## src/rtl/verisparse_pkg.sv

```systemverilog
// verisparse shared types: fixed-point words, inner-product sequencer states,
// and saturation / magnitude helpers.
`default_nettype none

package verisparse;

  localparam int SIGNAL_SIZE_DEFAULT     = 16;
  localparam int DICTIONARY_SIZE_DEFAULT = 64;
  localparam int FP_Q_DEFAULT            = 15;
  localparam int FP_DATA_BUS_WIDTH       = 32;
  localparam int VS_ACC_WIDTH            = 64;

  typedef logic signed [31:0]             fp_32_t;
  typedef logic signed [VS_ACC_WIDTH-1:0] fp_64_t;

  typedef enum logic [2:0] {
    VS_IPS_IDLE  = 3'd0,
    VS_IPS_RUN   = 3'd1,
    VS_IPS_FLUSH = 3'd2,
    VS_IPS_WRITE = 3'd3,
    VS_IPS_DONE  = 3'd4
  } vs_ips_state_t;

  localparam fp_64_t VS_FP32_MAX_64 = 64'sh0000_0000_7FFF_FFFF;
  localparam fp_64_t VS_FP32_MIN_64 = -64'sh0000_0000_8000_0000;

  // Arithmetic (floor) shift down by q, then clamp into the signed 32-bit range.
  function automatic fp_32_t vs_sat_fixed(input fp_64_t value, input int q);
    fp_64_t shifted;
    shifted = value >>> q;
    if (shifted > VS_FP32_MAX_64)
      return 32'sh7FFF_FFFF;
    else if (shifted < VS_FP32_MIN_64)
      return 32'sh8000_0000;
    else
      return shifted[31:0];
  endfunction

  // 33 bits so that |0x80000000| is representable.
  function automatic logic [32:0] vs_abs33(input fp_32_t value);
    logic [32:0] ext;
    ext = {value[31], value};
    return value[31] ? (~ext + 33'd1) : ext;
  endfunction

endpackage

`default_nettype wire

```

## src/rtl/vs_inner_product_sequencer_mac.sv

```systemverilog
// Registered signed 32x32 multiply-accumulate into a 64-bit accumulator.
`default_nettype none

module vs_fixed_mac
  import verisparse::*;
(
  input  logic   clk,
  input  logic   reset,
  input  logic   clear,
  input  logic   enable,
  input  fp_32_t a,
  input  fp_32_t b,
  output fp_64_t acc_next
);

  fp_64_t acc;
  fp_64_t product;

  assign product  = fp_64_t'(a) * fp_64_t'(b);
  assign acc_next = acc + product;

  always_ff @(posedge clk) begin
    if (reset || clear)
      acc <= '0;
    else if (enable)
      acc <= acc_next;
  end

endmodule

`default_nettype wire

```

## src/rtl/vs_inner_product_sequencer.sv

```systemverilog
// Correlation step of greedy pursuit: x[n] = <d_n, y> for every dictionary
// column, written saturated to x RAM while tracking the largest |x[n]|.
`default_nettype none

module vs_inner_product_sequencer
  import verisparse::*;
#(
  parameter  int M = SIGNAL_SIZE_DEFAULT,
  parameter  int N = DICTIONARY_SIZE_DEFAULT,
  parameter  int Q = FP_Q_DEFAULT,
  parameter  int W = FP_DATA_BUS_WIDTH,
  localparam int SIGNAL_ADDR_WIDTH         = $clog2(M),
  localparam int DICTIONARY_ADDR_WIDTH     = $clog2(M * N),
  localparam int REPRESENTATION_ADDR_WIDTH = (N > 1) ? $clog2(N) : 1
) (
  input  logic                                 clk,
  input  logic                                 reset,
  input  logic                                 start,
  input  logic                                 abort,
  output logic                                 busy,
  output logic                                 done,
  output logic [SIGNAL_ADDR_WIDTH-1:0]         y_read_addr,
  input  logic [W-1:0]                         y_read_data,
  output logic [DICTIONARY_ADDR_WIDTH-1:0]     dict_read_addr,
  input  logic [W-1:0]                         dict_read_data,
  output logic                                 x_write_enable,
  output logic [REPRESENTATION_ADDR_WIDTH-1:0] x_write_addr,
  output logic [W-1:0]                         x_write_data,
  output logic [REPRESENTATION_ADDR_WIDTH-1:0] max_index,
  output logic [W-1:0]                         max_value
);

  vs_ips_state_t                       state;
  logic [SIGNAL_ADDR_WIDTH-1:0]         m;
  logic [REPRESENTATION_ADDR_WIDTH-1:0] n;
  logic                                 valid_d;

  fp_32_t y_sample;
  fp_32_t d_sample;
  fp_64_t acc_next;
  fp_32_t sat_result;
  logic   mac_clear;

  assign y_sample   = fp_32_t'(y_read_data);
  assign d_sample   = fp_32_t'(dict_read_data);
  assign mac_clear  = (state == VS_IPS_IDLE) || (state == VS_IPS_WRITE) ||
                      (state == VS_IPS_DONE);
  // In FLUSH the last product is still being added, so take the sum-in-flight.
  assign sat_result = vs_sat_fixed(acc_next, Q);

  vs_fixed_mac u_mac (
    .clk      (clk),
    .reset    (reset),
    .clear    (mac_clear),
    .enable   (valid_d),
    .a        (y_sample),
    .b        (d_sample),
    .acc_next (acc_next)
  );

  always_ff @(posedge clk) begin
    if (reset) begin
      state          <= VS_IPS_IDLE;
      m              <= '0;
      n              <= '0;
      valid_d        <= 1'b0;
      busy           <= 1'b0;
      done           <= 1'b0;
      y_read_addr    <= '0;
      dict_read_addr <= '0;
      x_write_enable <= 1'b0;
      x_write_addr   <= '0;
      x_write_data   <= '0;
      max_index      <= '0;
      max_value      <= '0;
    end else begin
      x_write_enable <= 1'b0;
      done           <= 1'b0;
      valid_d        <= (state == VS_IPS_RUN) && !abort;

      case (state)
        VS_IPS_IDLE: begin
          if (start) begin
            state          <= VS_IPS_RUN;
            busy           <= 1'b1;
            m              <= '0;
            n              <= '0;
            y_read_addr    <= '0;
            dict_read_addr <= '0;
            max_index      <= '0;
            max_value      <= '0;
          end
        end

        VS_IPS_RUN: begin
          if (abort) begin
            state <= VS_IPS_IDLE;
            busy  <= 1'b0;
          end else if (m == SIGNAL_ADDR_WIDTH'(M - 1)) begin
            state <= VS_IPS_FLUSH;
          end else begin
            m              <= m + 1'b1;
            y_read_addr    <= m + 1'b1;
            dict_read_addr <= dict_read_addr + 1'b1;
          end
        end

        VS_IPS_FLUSH: begin
          if (abort) begin
            state <= VS_IPS_IDLE;
            busy  <= 1'b0;
          end else begin
            state          <= VS_IPS_WRITE;
            x_write_enable <= 1'b1;
            x_write_addr   <= n;
            x_write_data   <= sat_result;
          end
        end

        VS_IPS_WRITE: begin
          // Strict compare: on a tie the earlier (lower) column is kept.
          if (vs_abs33(x_write_data) > vs_abs33(max_value)) begin
            max_index <= n;
            max_value <= x_write_data;
          end
          m <= '0;
          if (abort) begin
            state <= VS_IPS_IDLE;
            busy  <= 1'b0;
          end else if (n == REPRESENTATION_ADDR_WIDTH'(N - 1)) begin
            state <= VS_IPS_DONE;
            busy  <= 1'b0;
            done  <= 1'b1;
          end else begin
            state          <= VS_IPS_RUN;
            n              <= n + 1'b1;
            y_read_addr    <= '0;
            dict_read_addr <= dict_read_addr + 1'b1;
          end
        end

        VS_IPS_DONE: state <= VS_IPS_IDLE;

        default: begin
          state <= VS_IPS_IDLE;
          busy  <= 1'b0;
        end
      endcase
    end
  end

endmodule

`default_nettype wire

```

## config.mk

```make
export PLATFORM = ihp-sg13g2
export DESIGN_NAME = vs_inner_product_sequencer
export DESIGN_NICKNAME = d
export VERILOG_FILES = /design/src/rtl/verisparse_pkg.sv /design/src/rtl/vs_inner_product_sequencer_mac.sv /design/src/rtl/vs_inner_product_sequencer.sv
export SDC_FILE = /design/constraint.sdc
export NUM_CORES = 2
export LEC_CHECK = 0
export ABC_AREA = 1
export BUFFER_PORTS_ARGS = -buffer_cell sg13g2_buf_4
export CAP_MARGIN = 25
export CORE_MARGIN = 20
export CORE_UTILIZATION = 35
export DETAILED_ROUTE_END_ITERATION = 6
export SETUP_SLACK_MARGIN = 0.15
export SYNTH_ARGS = -nofsm -noshare
export SYNTH_HDL_FRONTEND = slang
export SYNTH_SLANG_ARGS = --single-unit
```

## constraint.sdc

```tcl
create_clock -name clk -period 15 [get_ports clk]
set_input_delay 2.25 -clock clk [delete_from_list [all_inputs] [get_ports clk]]
set_output_delay 2.25 -clock clk [all_outputs]
set_load 0.02 [all_outputs]
```

==> metrics.md <==
| Metric | Value |
|---|---|
| Core ar. | 285500 um2 |
| CP dominant cell by count | buf_1 |
| Failing checks | fanout limit |
| Clock slew at reported path FFs | 20 ps |
| Worst Hold Class | register to register |
| CTS tree | built |
| Crit-path max FO | 8 |
| Drt pass-1 iters | 5 |
| Antenna violations before repair | 2 |
| FF-to-FF Start | u_mac.acc[7]$_SDFFE_PP0P_ |
| Die Ht | 576.1 um |
| Max clock buf depth | 3 |
| PortBufs | 160 |
| Kind of critical path | input port to register |
| Vias/cell | 5.648 |
| TritonCTS buffer count | 49 |
| TritonCTS Sinks | 171 |
| Root Driver | buf_16 |
| Die footprint | 331900 um2 |
| First-pass GRT wire length | 329.4 mm |
| CP arrival | 9130 ps |
| Post-Syn Area | 100600 um2 |
| Synth cell types | 38 |
| Final instance area | 102800 um2 |
| Synthesized area per cell | 10.80 um2 |
| Final Net Count | 9668 |
| Hold violation total from the final report | 0 |
| Post-DP HPWL | 184.5 mm |
| Number of setup buffers added after CTS | 0 |
| Slew Viols, Final | 0 |
| Min-Delay Startpoint | dict_read_addr[9]$_SDFFE_PP0P_ |
| WHS Endpoint | dict_read_addr[9]$_SDFFE_PP0P_ |
| Largest net degree at the start of global routing | 17 |
| Worst-Skew Late Latency | 300 ps |
| Share of cells above drive strength 1 | 5.464% |
| Slew of the pin with the lowest slew margin | 709.5 ps |
| Vias in the first global route | 53176 |
| Capturing point of the worst reg2reg path | x_write_data[5]$_SDFFE_PP0P_ |
| Drt first-iter violations | 2279 |
| Via count | 54275 |
| Total grt overflow | 0 |
| R2R Setup Slk | 8920 ps |
| Number of diodes | 0 |
| R2R depth | 63 |
| Sequential area share after synthesis | 8.327% |
| Most common flop cell mapped by yosys | dfrbpq_1 |
| Cell count after synthesis | 9318 |
| Routed wire length | 207.1 mm |
| Final Cycle Share | 59.75% |
| Cell taking the most area after synthesis | xor2_1 |
| Initial Util | 35.24% |
| Top post-synthesis cells by area | xor2_1 19%, xnor2_1 14%, nand2_1 12% |
| Total GRT Usage | 7.817% |
| Synthesis Warnings | 1 |
| Post-cts gate resize count | 0 |
| Post-DR wirelength/cell | 21.55 um |
| FMAX | 0.1116 GHz |
| CTS HTree Levels | 5 |
| DRT antenna net count | 0 |
| #FFs+latches synth | 171 |
| Top-count cell post-synth | nand2_1 |
| Final setup viols | 0 |
| Cell row count | 141 |
| Rel. slew slack | 71.70% |
| DRC Markers | 0 |
| Synth top area share | 19.28% |
| Type of destination of the critical path | register |
| Well tap count | 0 |
| Worst path max stage delay | 260 ps |
| MaxCap Viol Count | 0 |
| Die width | 576.1 um |
| Max-fanout violation count | 1 |
| Syn-to-layout area delta | 2.195% |
| Top post-synthesis cells by count | 1705 x nand2_1, 1336 x xor2_1, 1004 x xnor2_1 |
| Worst EP required | 15160 ps |
| Startpoint Class | input port |
| Setup Skew | 9.663 ps |
| Unrepaired setup endpoints after global routing | no |
| Hold_buf cts | 0 |
| Final min period | 8963 ps |
| Status | finished with violations |
| Slowest cell on crit path | buf_1 |
| # IOs | 161 |
| Placed inst area | 100500 um2 |
| Worst hold path depth | 1 |
| Global placement routability congestion | 0.5085 |
| Setup TNS | 0 ps |
registers in the layout, summed over array words and instances (netlist names):
signal and cells:
x_write_enable 1, state 3, u_mac.acc 64, m 4, max_value 32, x_write_data 32
n 6, dict_read_addr 10, x_write_addr 6, valid_d 1, done 1, max_index 6
busy 1, y_read_addr 4
placed cells by master (no fill, tap or decap), drive strengths merged, types with 3 or more instances in the layout:
master,synthesis,layout
a221oi,7,7
inv,947,958
nand3,176,176
a21o,326,326
buf,477,589
and2,337,337
a22oi,114,114
tiehi,1,171
dfrbpq,171,171
a21oi,704,704
nor4,3,3
xnor2,1004,1004
nor3,68,68
xor2,1336,1336
nor2b,180,180
nand2,1918,1918
or2,25,25
o21ai,434,434
nor2,738,738
nand2b,328,328
nand4,11,11
nand3b,8,8
cell type report:
class | count | area, um2
clock buffer | 49 | 2223
clock inverter | 11 | 59.88
fill | 19291 | 182700
inverter | 947 | 5202
multi-input combinational | 7720 | 80630
sequential | 171 | 8377
tie | 171 | 1241
timing repair buffer | 540 | 5080
per-stage QoR:
| step | utilization, % | worst slack [ps] | instances | hold slack, ps |
|---|---|---|---|---|
| floorplan | - | 8018 | 9488 | 269.5 |
| global placement | 35.21 | 5822 | 9549 | 283.3 |
| detailed placement | 35.21 | 5713 | 9549 | 281.3 |
| CTS | 36.01 | 6017 | 9609 | 288.5 |
| global route | 36.01 | 5350 | 9609 | 307.5 |
| finish | 36.01 | 6037 | 9609 | 287.7 |
cells by family (layout without fill, tap and decap cells):
| logic type | Yosys count | count (layout) | share of synthesized area [%] |
|---|---|---|---|
| flip-flops | 171 | 171 | 8.327 |
| other | 1 | 171 | 0.007215 |
| AND/OR/NAND/NOR | 3795 | 3795 | 30.48 |
| buffers and inverters | 1426 | 1547 | 11.52 |
| XOR/XNOR | 2340 | 2340 | 33.76 |
| AO/OA/AOI/OAI | 1585 | 1585 | 15.90 |
worst max-delay path by stage:
stage                                          endpoint               from  cells after the start  slack, ps
after floorplan           x_write_data[18]$_SDFFE_PP0P_     y_read_data[3]                     77       8020
after global placement     x_write_data[1]$_SDFFE_PP0P_  dict_read_data[3]                     55       5820
after detailed placement   x_write_data[7]$_SDFFE_PP0P_  dict_read_data[3]                     48       5710
after CTS                  x_write_data[5]$_SDFFE_PP0P_  dict_read_data[3]                     48       6020
after global routing       x_write_data[7]$_SDFFE_PP0P_  dict_read_data[3]                     45       5350
final                      x_write_data[5]$_SDFFE_PP0P_  dict_read_data[3]                     47       6040
critical path: cells and delay by family:
family	cells	cell delay (ps)
compound gates	5	510
xor+xnor	14	2350
buf+inv	17	3080
simple gates	11	940
routing by layer:
| layer | GRT usage (%) | vias to the layer above | wire length [um] |
|---|---|---|---|
| Metal1 | - | 29237 | - |
| Metal2 | 18.66 | 23813 | 107000 |
| Metal3 | 13.00 | 1217 | 92460 |
| Metal4 | 0.1057 | 8 | 7669 |
| Metal5 | 0 | - | 27 |
Power is not shown: default switching activity piles up to over one toggle a cycle in this logic, so the estimate is an artifact.
